==> config.mk <==
export PLATFORM = ihp-sg13g2
export DESIGN_NAME = bus_requester
export DESIGN_NICKNAME = d
export VERILOG_FILES = /design/src/rtl/bus_requester.sv
export SDC_FILE = /design/constraint.sdc
export NUM_CORES = 1
export LEC_CHECK = 0
export ABC_AREA = 1
export BUFFER_PORTS_ARGS = -buffer_cell sg13g2_buf_2
export CORE_ASPECT_RATIO = 1.1
export CORE_MARGIN = 30
export CORE_UTILIZATION = 53
export CTS_BUF_LIST = sg13g2_buf_4 sg13g2_buf_8 sg13g2_buf_16
export DETAILED_ROUTE_END_ITERATION = 6
export PLACE_DENSITY_LB_ADDON = 0.15
export REMOVE_ABC_BUFFERS = 1
export SLEW_MARGIN = 0
export SYNTH_ARGS = -nofsm -noshare
export SYNTH_HDL_FRONTEND = slang
export SYNTH_SLANG_ARGS = --single-unit
==> constraint.sdc <==
create_clock -name clk0 -period 7.8 [get_ports clk0]
set_input_delay 1.56 -clock clk0 [delete_from_list [all_inputs] [get_ports clk0]]
set_output_delay 1.56 -clock clk0 [all_outputs]
set_load 0.005 [all_outputs]
==> src/rtl/bus_requester.sv <==
// Master-side bus requester: takes one client burst, arbitrates for the shared
// bus, issues one beat per granted cycle and returns read data in issue order.
module bus_requester #(
   parameter int GRANT_BIT = 0,
   parameter int ARB_W     = 3,
   parameter int ADDR_W    = 24,
   parameter int CMD_W     = 3,
   parameter int DATA_W    = 32,
   parameter int READ_LAT  = 2,
   parameter int TIMEOUT   = 255
) (
   input  logic              clk0,
   input  logic              reset,
   input  logic              req_valid_i,
   output logic              req_ready_o,
   input  logic [CMD_W-1:0]  req_cmd_i,
   input  logic [ADDR_W-1:0] req_addr_i,
   input  logic [2:0]        req_len_i,
   input  logic              wd_valid_i,
   output logic              wd_ready_o,
   input  logic [DATA_W-1:0] wd_data_i,
   output logic              rsp_valid_o,
   output logic [DATA_W-1:0] rsp_data_o,
   output logic              done_o,
   output logic              err_o,
   output logic [ARB_W-1:0]  bus_request_o,
   input  logic [ARB_W-1:0]  bus_grant_i,
   output logic [ADDR_W-1:0] mst_addr_o,
   output logic [CMD_W-1:0]  mst_cmd_o,
   output logic [DATA_W-1:0] mst_dataout_o,
   input  logic [DATA_W-1:0] mst_datain_i
);

   localparam logic [CMD_W-1:0] CMD_NOP   = '0;
   localparam logic [CMD_W-1:0] CMD_READ  = CMD_W'(1);
   localparam logic [CMD_W-1:0] CMD_WRITE = CMD_W'(2);
   localparam logic [ARB_W-1:0] GNT_MASK  = ARB_W'(1) << GRANT_BIT;

   typedef enum logic [2:0] {S_IDLE, S_REQ, S_XFER, S_DRAIN, S_RELEASE} state_t;

   state_t              state_q;
   logic [CMD_W-1:0]    cmd_q;
   logic [ADDR_W-1:0]   base_q;
   logic [2:0]          len_q;
   logic [2:0]          idx_q;
   logic                last_q;
   logic [7:0]          wait_q;
   logic [READ_LAT-1:0] sr_q;
   logic                req_ready_q;
   logic                bus_req_q;
   logic                done_q;
   logic                err_q;
   logic [ADDR_W-1:0]   mst_addr_q;
   logic [CMD_W-1:0]    mst_cmd_q;
   logic [DATA_W-1:0]   mst_dout_q;

   logic                gnt;
   logic                is_rd;
   logic                issue;
   logic [ADDR_W-1:0]   beat_addr;
   logic [READ_LAT-1:0] sr_d;
   logic [READ_LAT-1:0] sr_lo;

   assign gnt       = |(bus_grant_i & GNT_MASK);
   assign is_rd     = (cmd_q == CMD_READ);
   // A beat is taken in the cycle grant is seen, so it shows on the bus next cycle.
   assign issue     = (state_q == S_REQ || (state_q == S_XFER && !last_q)) &&
                      gnt && (is_rd || wd_valid_i);
   assign beat_addr = base_q + ADDR_W'(idx_q);
   assign sr_d      = (sr_q << 1) | READ_LAT'(mst_cmd_q == CMD_READ);
   assign sr_lo     = sr_q << 1;

   assign req_ready_o   = req_ready_q;
   assign wd_ready_o    = issue && !is_rd;
   assign rsp_valid_o   = sr_q[READ_LAT-1];
   assign rsp_data_o    = rsp_valid_o ? mst_datain_i : '0;
   assign done_o        = done_q;
   assign err_o         = err_q;
   assign bus_request_o = bus_req_q ? GNT_MASK : '0;
   assign mst_addr_o    = mst_addr_q;
   assign mst_cmd_o     = mst_cmd_q;
   assign mst_dataout_o = mst_dout_q;

   always_ff @(posedge clk0 or posedge reset) begin
      if (reset) begin
         state_q     <= S_IDLE;
         cmd_q       <= CMD_NOP;
         base_q      <= '0;
         len_q       <= '0;
         idx_q       <= '0;
         last_q      <= 1'b0;
         wait_q      <= '0;
         sr_q        <= '0;
         req_ready_q <= 1'b0;
         bus_req_q   <= 1'b0;
         done_q      <= 1'b0;
         err_q       <= 1'b0;
         mst_addr_q  <= '0;
         mst_cmd_q   <= CMD_NOP;
         mst_dout_q  <= '0;
      end else begin
         sr_q       <= sr_d;
         done_q     <= 1'b0;
         err_q      <= 1'b0;
         mst_cmd_q  <= CMD_NOP;
         mst_addr_q <= '0;
         mst_dout_q <= '0;
         if (issue) begin
            mst_cmd_q  <= cmd_q;
            mst_addr_q <= beat_addr;
            mst_dout_q <= is_rd ? '0 : wd_data_i;
            if (idx_q == len_q) last_q <= 1'b1;
            else                idx_q  <= idx_q + 3'd1;
         end
         case (state_q)
            S_IDLE: begin
               req_ready_q <= 1'b1;
               if (req_ready_q && req_valid_i &&
                   (req_cmd_i == CMD_READ || req_cmd_i == CMD_WRITE)) begin
                  cmd_q       <= req_cmd_i;
                  base_q      <= req_addr_i;
                  len_q       <= req_len_i;
                  idx_q       <= '0;
                  last_q      <= 1'b0;
                  wait_q      <= '0;
                  req_ready_q <= 1'b0;
                  bus_req_q   <= 1'b1;
                  state_q     <= S_REQ;
               end
            end
            S_REQ: begin
               if (gnt) begin
                  state_q <= S_XFER;
               end else if (wait_q == 8'(TIMEOUT - 1)) begin
                  err_q       <= 1'b1;
                  bus_req_q   <= 1'b0;
                  req_ready_q <= 1'b1;
                  state_q     <= S_IDLE;
               end else begin
                  wait_q <= wait_q + 8'd1;
               end
            end
            S_XFER: begin
               if (last_q) begin
                  if (is_rd) begin
                     state_q <= S_DRAIN;
                  end else begin
                     bus_req_q <= 1'b0;
                     done_q    <= 1'b1;
                     state_q   <= S_RELEASE;
                  end
               end else if (!gnt) begin
                  wait_q  <= '0;
                  state_q <= S_REQ;
               end
            end
            S_DRAIN: begin
               // Only the beat maturing this cycle is left in flight.
               if (sr_lo == '0) begin
                  bus_req_q <= 1'b0;
                  done_q    <= 1'b1;
                  state_q   <= S_RELEASE;
               end
            end
            S_RELEASE: begin
               req_ready_q <= 1'b1;
               state_q     <= S_IDLE;
            end
            default: state_q <= S_IDLE;
         endcase
      end
   end

endmodule

; ---- Word level (Yosys, flattened, before mapping)
; Cells that the tools add are included.
[op_classes]
muxes = 46
eq_ne = 21
n_reduce_logical = 21
bitwise = 1
addsub = 3
[op_table]
columns = cell, n
row1 = 32-bit two-way mux, 3
row2 = 8-bit two-way mux, 5
row3 = 3-bit two-way mux, 12
row4 = 24-bit by 3-bit adder with 24-bit output, 1
row5 = 24-bit two-way mux, 1
row6 = 8-bit case mux with 3 select lines, 1
row7 = 1-bit two-way mux, 20
row8 = "2-bit inequality test, second input constant", 8
row9 = "3-bit by 1-bit equality test with 1-bit output, second input constant", 4
row10 = 3-bit case mux with 4 select lines, 1
row11 = "3-bit by 2-bit equality test with 1-bit output, second input constant", 3
row12 = "8-bit by 1-bit adder with 8-bit output, second input constant", 1
row13 = "8-bit equality test, second input constant", 1
row14 = 7-bit AND reduction, 1
row15 = 1-bit logical AND, 6
row16 = 6-bit AND reduction, 1
row17 = 3-bit nonzero test, 2
row18 = 1-bit case mux with 4 select lines, 1
row19 = 4-bit AND reduction, 1
row20 = 4-bit nonzero test, 1
row21 = "3-bit by 1-bit adder with 3-bit output, second input constant", 1
row22 = 3-bit equality test, 1
row23 = "3-bit equality test, second input constant", 1
row24 = 3-bit zero test, 1
row25 = other kinds (11), 14
[word_totals]
reg_bits = 110
output_inout_bits = 99
elab_cells = 107

; ---- Longest topological paths before layout
; Gate-level depths: netlist (run 1).
[depth]
ltp_word = 8
depth_mapped = 15
ltp_nobuf = 15

; ---- Worst setup path after synthesis (run 1)
; No wires, ideal clock.
[synth_timing]
kind = input to output
from = input bus_grant_i[0]
to = output wd_ready_o
t_required_ps = 6240
cell_stages = 7
path_buffers = 1
setup_slack_ps = 4103
arrival_ps = 2137
cell_sequence = inv_1 -> nor2_1 -> inv_1 -> a22oi_1 -> buf_1 -> inv_1 -> nor2_1
[synth_between]
elab_chain_len = 3
[synth_rtl]
columns = item, line_no
row1 = "start, declared", 27  ; input logic [ARB_W-1:0] bus_grant_i,
row2 = 1-bit logical AND, 67  ; assign issue = (state_q == S_REQ || (state_q == S_XFER && !last_q)) &&
row3 = 1-bit logical AND, 68  ; gnt && (is_rd || wd_valid_i);
row4 = 1-bit logical AND, 74  ; assign wd_ready_o = issue && !is_rd;
row5 = "end, declared", 20  ; output logic wd_ready_o,
; No other way between the ends.

; ---- Worst setup path after layout (run 1)
; Ends and elaborated chain as after synthesis.

==> results of run 1 <==
==> logic make-up after synthesis <==
| family | count (synthesis) | share of synthesized area, % |
|---|---|---|
| buffers and inverters | 95 | 6.467 |
| flip-flops | 110 | 63.60 |
| XOR/XNOR | 6 | 1.028 |
| multiplexers | 18 | 3.854 |
| AO/OA/AOI/OAI | 23 | 2.526 |
| other | 1 | 0.08565 |
| AND/OR/NAND/NOR | 226 | 22.44 |
==> through the flow <==
stage	total power, mW	cell area, sq um	worst slack, ns
after global routing	1.913	11120	3.481
final	1.830	11120	3.606
after detailed placement	1.377	10370	3.622
after CTS	1.845	11120	3.602
after global placement	1.360	10370	3.685
after floorplan	1.237	8357	3.882
==> sequential cells by signal (all words and copies together), names as in the netlist <==
signal and cells:
base_q 24, bus_req_q 1, cmd_q 3, done_o 1, err_o 1, idx_q 3
last_q 1, len_q 3, mst_addr_o 24, mst_cmd_o 3, mst_dataout_o 32, req_ready_o 1
sr_q 2, state_q 3, wait_q 8
==> worst max path at each step <==
stage / from / end / cells after the start
floorplan: bus_grant_i[0] / wd_ready_o / 6
global placement: bus_grant_i[0] / wd_ready_o / 8
detailed placement: bus_grant_i[0] / wd_ready_o / 8
CTS: bus_grant_i[0] / wd_ready_o / 8
global route: bus_grant_i[0] / wd_ready_o / 8
finish: bus_grant_i[0] / wd_ready_o / 8
==> layout make-up <==
cell class	instances	area, sq um	share of cell area (%)
clock buffer	17	740.3	6.655
sequential	110	5389	48.44
multi-input combinational	273	2529	22.74
clock inverter	2	10.89	0.09786
tie	2	14.52	0.1305
inverter	78	424.6	3.817
timing repair buffer	229	2016	18.12
==> metal layers <==
layer / global-route usage (%) / vias up
Metal5: 0 / -
Metal4: 0 / 0
Metal3: 12.99 / 41
Metal2: 17.40 / 1598
Metal1: - / 2031
==> power by group through the flow <==
stage | clock [mW] | sequential, mW | combinational, mW
CTS | 0.474 | 1.04 | 0.331
detailed placement | 0 | 1.05 | 0.329
global route | 0.494 | 1.05 | 0.369
floorplan | 0 | 1.04 | 0.196
finish | 0.463 | 1.04 | 0.328
global placement | 0 | 1.04 | 0.317
==> cells in the final DEF (no fill, tap or decap) <==
cell	count
sg13g2_and3_1	2
sg13g2_buf_16	16
sg13g2_or2_2	1
sg13g2_nand3b_1	1
sg13g2_a21oi_1	15
sg13g2_a21o_1	1
sg13g2_xnor2_1	5
sg13g2_a22oi_1	1
sg13g2_mux2_1	18
sg13g2_and4_1	1
sg13g2_and2_1	1
sg13g2_nor2b_1	38
sg13g2_tielo	2
sg13g2_nor2b_2	1
sg13g2_nor3_2	4
sg13g2_nor2_2	1
sg13g2_nand2_1	59
sg13g2_buf_1	34
sg13g2_nor2_1	62
sg13g2_o21ai_1	6
sg13g2_buf_2	195
sg13g2_dfrbpq_1	110
sg13g2_xor2_1	1
sg13g2_inv_1	80
sg13g2_nand2_2	5
sg13g2_nand3_1	5
sg13g2_nand4_1	4
sg13g2_nor3_1	39
sg13g2_nand2b_1	1
sg13g2_buf_4	1
sg13g2_nor4_1	1
==> impl_results.md, run 1 <==
* Outcome: finished with violations
* Failing checks: fanout limit
* First-pass GRT wire length at 28310 um
* CP max FO at 7
* Unrepaired setup endpoints after global routing: no
* Core area at 15880 sq um
* Worst hold slack at 0.2227 ns
* Area share of the largest cell type after synthesis at 63.60%
* Pins over their fanout limit at 1
* Combined area of all synthesized cells at 8473 sq um
* Hold path endpoint: sr_q[1]
* Hold Path Origin: sr_q[0]
* Cell count after synthesis at 479
* Buffers on Ports at 195
* Share of the clock period used by the worst path at 53.77%
* Combinational Power Share at 17.9%
* Post-synthesis sequential element count at 110
* Routed wire length at 19410 um
* Wire length the detailed router placed on Metal2 at 9798 um
* Hold WC Path Type: reg2reg
* Slew at the pin closest to its max-slew limit at 0.3576 ns
* Switching power summed over all nets at 0.3803 mW
* Seq/Total Area, Yosys at 63.60%
* Number of instances on the worst hold path at 0
* Quantity of gates resized following cts at 0
* Total iterations of the first detailed-routing run at 4
* Total number of vias at 3670
* Syn. warnings at 1
* Part of the power in registers at 56.8%
* Library cell used as clock root buffer: sg13g2_buf_4
* Depth of the CTS H-tree at 4
* Metal4 Wirelength at 146 um
* Min Clock Period, post-route at 4.194 ns
* Initial Utilization at 53.37%
* HPWL after detailed placement at 16500 um
* Cell repeated most along the worst path: sg13g2_inv_1
* Static Leak at 379.8 nW
* Endpoint type of the worst setup path: output pin
* Iter 0 DRT Violations at 167
* Sum of buffers and inverters on the critical path at 5
* Height of the chip at 192.6 um
* Most used standard cells in the synthesized netlist: 110 x sg13g2_dfrbpq_1, 78 x sg13g2_inv_1, 62 x sg13g2_nor2_1, 59 x sg13g2_nand2_1, 39 x sg13g2_nor3_1
* Proportion of total power due to net switching at 20.79%
* Worst IR Drop VDD at 0.003831 V
* Max Used Layer: Metal4
* Post-layout util at 70.07%
* Signed area change from the synthesized netlist to the final layout at 31.28%
* Rel. slew slack at 85.74%
* Ratio of cells with drive above 1 in the final layout at 31.50%
* Via count of the first global-routing pass at 3807
* Clock Tree Buf Depth at 2
* Number of antenna cells inserted at 0
* Clock insertion delay at the later pin of the skew report at 0.46 ns
* Critical register-to-register path endpoint: mst_addr_o[23]
* Placer congestion estimate at 0.6466
* Worst R2R Setup Slack at 5.38 ns
* Final net count at 812
* Largest stage delay on the critical path at 0.30 ns
* Clock network power share at 25.3%
* Setup crit start kind: input port
* Global-route congestion overflow total at 0
* Cell Count Post-Placement at 692
* Hold buffer count at cts at 0
* Cell class contributing the biggest share of worst-path delay: buffers and inverters
* Logic depth of the worst register-to-register path at 15
* Setup bufs post-CTS at 0
* Maximum number of pins on one net before global-route repair at 17
* Finish-stage setup viols at 0
* Initial antenna violation count at 0
* Distinct cells, synth at 28
* Primary flip-flop cell chosen by synthesis mapping: sg13g2_dfrbpq_1
* Inserted Clock Buffers at 17
* Die Width at 180.6 um
* Pwr Density at 164.5 nW/um^2
* Critical path type: in2out
* Timing-limited maximum frequency at 238.4 MHz
* Global-route usage over all layers at 7.471%
* # rows at 35
* Setup Skew at 0.008064 ns
* Count of boundary I/O pins at 200
* Cell-by-cell listing of the critical path: buf_2 -> inv_1 -> nor2_1 -> inv_1 -> a22oi_1 -> inv_1 -> nor2_1 -> buf_2
* Clock tree from TritonCTS: done
* Endpoints failing hold at 0
* Most repeated cell in the gate-level netlist after synthesis: sg13g2_dfrbpq_1
* Worst R2R Start: idx_q[0]
* Post-route ant nets at 0
* Average instance area after synthesis at 17.69 sq um
* Data required time of the worst path at 6.24 ns
* Filler Cells Inserted at 720
* Well-tap cell count at 0
* Die Outline Area at 34780 sq um
* Slowest library cell on the worst path: sg13g2_a22oi_1
* Detailed-route vias per instance at 5.162
* Internal power consumption at 1.449 mW
* TritonCTS Sinks at 110
* Max-cap violation count at 0
* Metal3 wire length at 9460 um
* WL/cell at 27.29 um
* Number of cells in the finished layout apart from fillers at 711
* Endpoint arrival time on the critical path at 2.63 ns
* Sum of negative setup slack at 0 ns
* Synth area leaders: sg13g2_dfrbpq_1 64%, sg13g2_nor2_1 5.3%, sg13g2_nand2_1 5.1%, sg13g2_inv_1 5.0%, sg13g2_nor3_1 4.2%
* Cell type with the largest total area after synthesis: sg13g2_dfrbpq_1
* Clock slew at the register clock pins of the worst setup and hold paths at 0.04 ns
* Residual DRC count at 0
* Pins Over Slew Limit at 0
Note: power is estimated with default switching activity, not from simulation.
==> run 2, diff against run 1 <==
--- a/config.mk
+++ b/config.mk
@@ -5,11 +5,11 @@
 export SDC_FILE = /design/constraint.sdc
 export NUM_CORES = 1
 export LEC_CHECK = 0
-export ABC_AREA = 1
+export ABC_AREA = 0
 export BUFFER_PORTS_ARGS = -buffer_cell sg13g2_buf_2
 export CORE_ASPECT_RATIO = 1.1
 export CORE_MARGIN = 30
-export CORE_UTILIZATION = 53
+export CORE_UTILIZATION = 46
 export CTS_BUF_LIST = sg13g2_buf_4 sg13g2_buf_8 sg13g2_buf_16
 export DETAILED_ROUTE_END_ITERATION = 6
 export PLACE_DENSITY_LB_ADDON = 0.15
==> constraint.sdc (replaced) <==
create_clock -name clk0 -period 3.6 [get_ports clk0]
set_input_delay 0.72 -clock clk0 [delete_from_list [all_inputs] [get_ports clk0]]
set_output_delay 0.72 -clock clk0 [all_outputs]
set_load 0.005 [all_outputs]
==> impl_results.md, run 2 <==
* Inserted Clock Buffers at 17 (unchanged)
* Post-synthesis sequential element count at 110 (unchanged)
* Static Leak at 601.1 nW (+58%)
* Post-synthesis xor/xnor area fraction at 3.424% (+2.4 points)
* Data required time of the worst path at 2.88 ns (-3.36 ns)
* Multi-input gate area at 3438 sq um (+36%)
* Worst IR Drop VDD at 0.005027 V (+31%)
* Hold path endpoint: sr_q[1]
* Area share of and/or/nand/nor cells after synthesis at 21.85% (-0.59 points)
* Routed wire length at 21640 um (+12%)
* Timing-limited maximum frequency at 510.9 MHz
* Height of the chip at 209.3 um (+8.7%)
* Iter 0 DRT Violations at 129 (-23%)
* Finish-stage setup viols at 0 (unchanged)
* Via count of the first global-routing pass at 4158 (+9.2%)
* Synth area leaders: sg13g2_dfrbpq_1 58%, sg13g2_and2_1 7.9%, sg13g2_mux2_1 6.4%, sg13g2_nor2_1 2.6%, sg13g2_xor2_1 2.5%
* Total number of vias at 3945 (+7.5%)
* TritonCTS Sinks at 110 (unchanged)
* Average instance area after synthesis at 19.51 sq um (+10%)
* Logic depth of the worst register-to-register path at 5 (-10)
* Total iterations of the first detailed-routing run at 4 (unchanged)
* Pins Over Slew Limit at 0 (unchanged)
* Global-route congestion overflow total at 0 (unchanged)
* Max-cap violation count at 0 (unchanged)
* First-pass GRT wire length at 32040 um (+13%)
* Filler Cells Inserted at 1019 (+42%)
* Hold WC Path Type: reg2reg
* Seq/Total Area, Yosys at 57.78% (-5.8 points)
* Rel. slew slack at 80.11% (-5.6 points)
* Endpoint type of the worst setup path: output pin
* Setup Skew at 0.006791 ns (-0.001273 ns)
* Metal4 Wirelength at 102 um (-30%)
* Combinational Power Share at 19.9% (+2.0 points)
* Buffers on Ports at 195 (unchanged)
* Post-route ant nets at 0 (unchanged)
* WL/cell at 31.05 um (+14%)
* Switching power summed over all nets at 0.9192 mW (+140%)
* Failing checks: fanout limit
* Min Clock Period, post-route at 1.957 ns
* Most used standard cells in the synthesized netlist: 110 x sg13g2_dfrbpq_1, 81 x sg13g2_and2_1, 34 x sg13g2_nor2_1, 33 x sg13g2_mux2_1, 22 x sg13g2_nand2_1
* Internal power consumption at 3.185 mW (+120%)
* Pins over their fanout limit at 1 (unchanged)
* Place WS at 1.440 ns (-2.182 ns)
* HPWL after detailed placement at 18180 um (+10%)
* Worst R2R Start: idx_q[0]
* Distinct cells, synth at 37 (+32%)
* Maximum number of pins on one net before global-route repair at 17 (unchanged)
* Clock network power share at 24.4% (-0.9 points)
* # rows at 39 (+11%)
* Depth of the CTS H-tree at 4 (unchanged)
* Compound-gate portion of the synthesized area at 5.174% (+2.6 points)
* Initial antenna violation count at 0 (unchanged)
* Endpoints failing hold at 0 (unchanged)
* Number of instances on the worst hold path at 0 (unchanged)
* PnR worst setup slack at 1.643 ns (-1.964 ns)
* Slew at the pin closest to its max-slew limit at 0.4988 ns (+0.1412 ns)
* Wire length the detailed router placed on Metal2 at 10970 um (+12%)
* Share of the clock period used by the worst path at 54.37%
* Quantity of gates resized following cts at 0 (unchanged)
* CP Launch Point: bus_grant_i[0]
* Most common cell after layout, fill and taps aside: sg13g2_buf_2
* Library cell used as clock root buffer: sg13g2_buf_8
* Most repeated cell in the gate-level netlist after synthesis: sg13g2_dfrbpq_1
* Hold buffer count at cts at 0 (unchanged)
* CP max FO at 7 (unchanged)
* Die Width at 195.8 um (+8.4%)
* Combined area of all synthesized cells at 9326 sq um (+10%)
* Number of antenna cells inserted at 0 (unchanged)
* Count of boundary I/O pins at 200 (unchanged)
* Cell count after synthesis at 478 (-0.21%)
* Well-tap cell count at 0 (unchanged)
* Clock insertion delay at the later pin of the skew report at 0.30 ns (-0.16 ns)
* Die Outline Area at 40980 sq um (+18%)
* Post-layout power at 4.105 mW (+120%)
* Clock Tree Buf Depth at 2 (unchanged)
* Core area at 19950 sq um (+26%)
* Signed area change from the synthesized netlist to the final layout at 25.88%
* Proportion of total power due to net switching at 22.39% (+1.6 points)
* Clock slew at the register clock pins of the worst setup and hold paths at 0.03 ns (about the same)
* Critical path type: in2out
* Syn. warnings at 1 (unchanged)
* Hold Path Origin: sr_q[0]
* Max FFs per register at 32 (unchanged)
* Unrepaired setup endpoints after global routing: no
* Dominant combinational cell family by area after synthesis: simple AND/OR/NAND/NOR gates
* Clock tree from TritonCTS: done
* Worst R2R Setup Slack at 1.97 ns (-3.41 ns)
* Final net count at 798 (-1.7%)
* Critical register-to-register path endpoint: mst_addr_o[23]
* Cell Count Post-Placement at 678 (-2.0%)
* Residual DRC count at 0 (unchanged)
* Metal3 wire length at 10560 um (+12%)
* Setup crit start kind: input port
* Cell type with the largest total area after synthesis: sg13g2_dfrbpq_1
* Pwr Density at 349.7 nW/um^2 (+110%)
* Outcome: finished with violations
* Part of the power in registers at 55.7% (-1.1 points)
* Fraction of synthesized area in multiplexers at 6.420% (+2.6 points)
* Endpoint arrival time on the critical path at 1.24 ns (-1.39 ns)
* Setup bufs post-CTS at 0 (unchanged)
* Ratio of cells with drive above 1 in the final layout at 32.42% (+0.92 points)
* Detailed-route vias per instance at 5.660 (+9.7%)
* Flip-flop and latch area at 5389 sq um (unchanged)
* Area share of the largest cell type after synthesis at 57.78% (-5.8 points)
* Global-route usage over all layers at 7.054% (-0.42 points)
* Primary flip-flop cell chosen by synthesis mapping: sg13g2_dfrbpq_1
* Placer congestion estimate at 0.6364 (-1.6%)
* Initial Utilization at 46.74% (-6.6 points)
* Number of cells in the finished layout apart from fillers at 697 (-2.0%)
* Sum of negative setup slack at 0 ns (unchanged)
* Most used cells in the layout excluding fill and tap cells: 195 x sg13g2_buf_2, 110 x sg13g2_dfrbpq_1, 81 x sg13g2_and2_1, 41 x sg13g2_buf_1, 34 x sg13g2_nor2_1
run 2: cell families after synthesis:
kind of cell / Yosys count
compound gates: 48
xor+xnor: 22
other cells: 1
buf+inv: 48
mux: 33
flops: 110
simple gates: 216
run 2: worst max-delay path by stage:
stage / endpoint
after CTS: wd_ready_o
final: wd_ready_o
after global routing: rsp_data_o[1]
after detailed placement: base_q[22]
after global placement: base_q[22]
after floorplan: base_q[0]
run 2: stage by stage:
| stage | area [sq um] | utilization [%] | hold slack (ns) |
|---|---|---|---|
| global route | 11740 | 58.83 | 0.2332 |
| floorplan | 8898 | - | 0.2023 |
| global placement | 10980 | 55.02 | 0.2221 |
| finish | 11740 | 58.83 | 0.2250 |
| detailed placement | 10980 | 55.02 | 0.2202 |
| CTS | 11740 | 58.83 | 0.2242 |
run 2: layout make-up:
| cell class | count | share of cell area, % |
|---|---|---|
| Sequential cell | 110 | 45.90 |
| Multi-Input combinational cell | 319 | 29.29 |
| Timing Repair Buffer | 237 | 17.73 |
| Clock buffer | 17 | 6.383 |
| Inverter | 10 | 0.4791 |
| Tie cell | 2 | 0.1236 |
| Clock inverter | 2 | 0.09274 |
run 2: layer usage:
| layer | vias to the layer above | track usage [%] | part of all wire (%) |
|---|---|---|---|
| Metal4 | 0 | 0 | 0.47 |
| Metal1 | 2125 | - | - |
| Metal5 | - | 0 | 0 |
| Metal3 | 33 | 12.13 | 49 |
| Metal2 | 1787 | 16.52 | 51 |
run 2: power by group through the flow:
stage               clock, mW  sequential, mW  combinational (mW)
global placement            0            2.30               0.805
detailed placement          0            2.31               0.823
finish                   1.00            2.29               0.817
CTS                      1.02            2.29               0.828
global route             1.06            2.32               0.909
floorplan                   0            2.28               0.515
run 2: critical path: stages:
cell	delay (ns)
sg13g2_buf_2	0.10
sg13g2_nand2_2	0.11
sg13g2_nor3_2	0.17
sg13g2_buf_2	0.13
==> run 3, diff against run 2 <==
--- a/config.mk
+++ b/config.mk
@@ -9,7 +9,7 @@
 export BUFFER_PORTS_ARGS = -buffer_cell sg13g2_buf_2
 export CORE_ASPECT_RATIO = 1.1
 export CORE_MARGIN = 30
-export CORE_UTILIZATION = 46
+export CORE_UTILIZATION = 51
 export CTS_BUF_LIST = sg13g2_buf_4 sg13g2_buf_8 sg13g2_buf_16
 export DETAILED_ROUTE_END_ITERATION = 6
 export PLACE_DENSITY_LB_ADDON = 0.15
==> constraint.sdc (replaced) <==
create_clock -name clk0 -period 1.9 [get_ports clk0]
set_input_delay 0.38 -clock clk0 [delete_from_list [all_inputs] [get_ports clk0]]
set_output_delay 0.38 -clock clk0 [all_outputs]
set_load 0.005 [all_outputs]
==> impl_results.md, run 3 (synthesized netlist as in run 2, its figures left out) <==
* Outcome: finished with violations
* Failing checks: fanout limit
* Most used cells in the layout excluding fill and tap cells: 198 x sg13g2_buf_2, 110 x sg13g2_dfrbpq_1, 81 x sg13g2_and2_1, 47 x sg13g2_buf_1, 34 x sg13g2_nor2_1
* PnR worst setup slack at 0.3974 ns (-1.245 ns)
* Final net count at 806 (+1.0%)
* Buffers on Ports at 195 (unchanged)
* Post-DP Area at 11040 sq um (+0.51%)
* Via count of the first global-routing pass at 4133 (-0.60%)
* Critical register-to-register path endpoint: mst_addr_o[12]
* Clock slew at the register clock pins of the worst setup and hold paths at 0.03 ns (about the same)
* Ratio of cells with drive above 1 in the final layout at 32.34% (-0.084 points)
* Clock Tree Buf Depth at 2 (unchanged)
* Worst IR Drop VDD at 0.01396 V (+180%)
* Number of cells in the finished layout apart from fillers at 705 (+1.1%)
* Total iterations of the first detailed-routing run at 4 (unchanged)
* Cell Count Post-Placement at 686 (+1.2%)
* Global-route congestion overflow total at 0 (unchanged)
* Max-cap violation count at 0 (unchanged)
* WL/cell at 31.44 um (+1.3%)
* Pwr Density at 662.6 nW/um^2 (+89%)
* Max Used Layer: Metal4
* # rows at 37 (-5.1%)
* Share of the clock period used by the worst path at 79.08%
* Finish-stage setup viols at 0 (unchanged)
* Endpoints failing hold at 0 (unchanged)
* First-pass GRT wire length at 32020 um (about the same)
* Total number of vias at 4005 (+1.5%)
* Library cell used as clock root buffer: sg13g2_buf_8
* Setup bufs post-CTS at 0 (unchanged)
* Wire length the detailed router placed on Metal2 at 11190 um (+2.0%)
* Iter 0 DRT Violations at 174 (+35%)
* Inserted Clock Buffers at 17 (unchanged)
* Core area at 17990 sq um (-9.8%)
* Post-layout power at 7.815 mW (+90%)
* Residual DRC count at 0 (unchanged)
* Signed area change from the synthesized netlist to the final layout at 26.48%
* Data required time of the worst path at 1.52 ns (-1.36 ns)
* Setup crit start kind: flop
* CP Launch Point: state_q[1]
* Depth of the CTS H-tree at 4 (unchanged)
* Detailed-route vias per instance at 5.681 (+0.37%)
* Slew at the pin closest to its max-slew limit at 0.3662 ns (-0.1326 ns)
* Place WS at 0.3802 ns (-1.060 ns)
* Worst R2R Setup Slack at 0.41 ns (-1.56 ns)
* CP max FO at 7 (unchanged)
* Initial antenna violation count at 0 (unchanged)
* Layout Cell Area excl Fill at 11800 sq um (+0.48%)
* Clock insertion delay at the later pin of the skew report at 0.29 ns (about the same)
* Number of antenna cells inserted at 0 (unchanged)
* Maximum number of pins on one net before global-route repair at 17 (unchanged)
* Timing endpoint of the critical path: wd_ready_o
* Global-route usage over all layers at 7.642% (+0.59 points)
* Static Leak at 472.6 nW (-21%)
* Routed wire length at 22170 um (+2.4%)
* Unrepaired setup endpoints after global routing: no
* Well-tap cell count at 0 (unchanged)
* Worst hold slack at 0.2318 ns (+0.006785 ns)
* Placer congestion estimate at 0.6654 (+4.6%)
* Hold buffer count at cts at 0 (unchanged)
* Post-layout util at 65.56% (+6.7 points)
* Worst R2R Start: idx_q[1]
* Die Outline Area at 38130 sq um (-6.9%)
* Sum of negative setup slack at 0 ns (unchanged)
* Metal3 wire length at 10550 um (-0.14%)
* Pins over their fanout limit at 1 (unchanged)
* Endpoint arrival time on the critical path at 1.12 ns (-0.12 ns)
* Initial Utilization at 51.84% (+5.1 points)
* Quantity of gates resized following cts at 0 (unchanged)
* Min Clock Period, post-route at 1.503 ns
* Rel. slew slack at 85.39% (+5.3 points)
* Metal4 Wirelength at 429 um (+320%)
* Logic depth of the worst register-to-register path at 7 (+2)
* Count of boundary I/O pins at 200 (unchanged)
* TritonCTS Sinks at 110 (unchanged)
* HPWL after detailed placement at 18800 um (+3.4%)
* Max FFs per register at 32 (unchanged)
* Die Width at 188.9 um (-3.5%)
* Pins Over Slew Limit at 0 (unchanged)
* Endpoint type of the worst setup path: output pin
* Clock tree from TritonCTS: done
* Hold WC Path Type: in2reg
* Critical path type: reg2out
* Setup Skew at 0.004807 ns (-0.001984 ns)
* Timing-limited maximum frequency at 665.5 MHz
* Height of the chip at 201.8 um (-3.6%)
* Most common cell after layout, fill and taps aside: sg13g2_buf_2
* Post-route ant nets at 0 (unchanged)
[run 3: changes by cell type in the layout (fill, tap and decap cells not counted)]
cell          previous run  this run
sg13g2_buf_1            41        47
sg13g2_buf_2           195       198
sg13g2_buf_4             1         0
[run 3: power breakdown]
group | internal [mW] | switching [mW] | total, mW
clock network | 1.26 | 0.627 | 1.89
registers | 3.99 | 0.343 | 4.34
logic | 0.788 | 0.800 | 1.59
total | 6.04 | 1.77 | 7.82
[run 3: layout make-up]
| class | instances | area, sq um |
|---|---|---|
| Fill cell | 854 | 6196 |
| Sequential cell | 110 | 5389 |
| Multi-Input combinational cell | 319 | 3438 |
| Timing Repair Buffer | 245 | 2137 |
| Clock buffer | 17 | 749.3 |
| Inverter | 10 | 56.25 |
| Tie cell | 2 | 14.52 |
| Clock inverter | 2 | 10.89 |
[run 3: worst min path at each step]
stage                             start                 to  cells after the start
after floorplan                 sr_q[0]            sr_q[1]                      0
final                     wd_data_i[18]  mst_dataout_o[18]                      2
after global placement          sr_q[0]            sr_q[1]                      0
after CTS                 wd_data_i[18]  mst_dataout_o[18]                      2
after detailed placement        sr_q[0]            sr_q[1]                      0
after global routing      wd_data_i[18]  mst_dataout_o[18]                      2
[run 3: per-layer routing]
layer | up-vias | GRT usage (%)
Metal1 | 2142 | -
Metal5 | - | 0
Metal2 | 1805 | 18.46
Metal4 | 0 | 0
Metal3 | 58 | 12.69
[run 3: critical path: stages, from the launching register on]
cell	delay, ns
sg13g2_dfrbpq_1	0.22
sg13g2_buf_1	0.12
sg13g2_nor2b_1	0.12
sg13g2_a21oi_2	0.09
sg13g2_nor3_2	0.14
sg13g2_buf_2	0.12
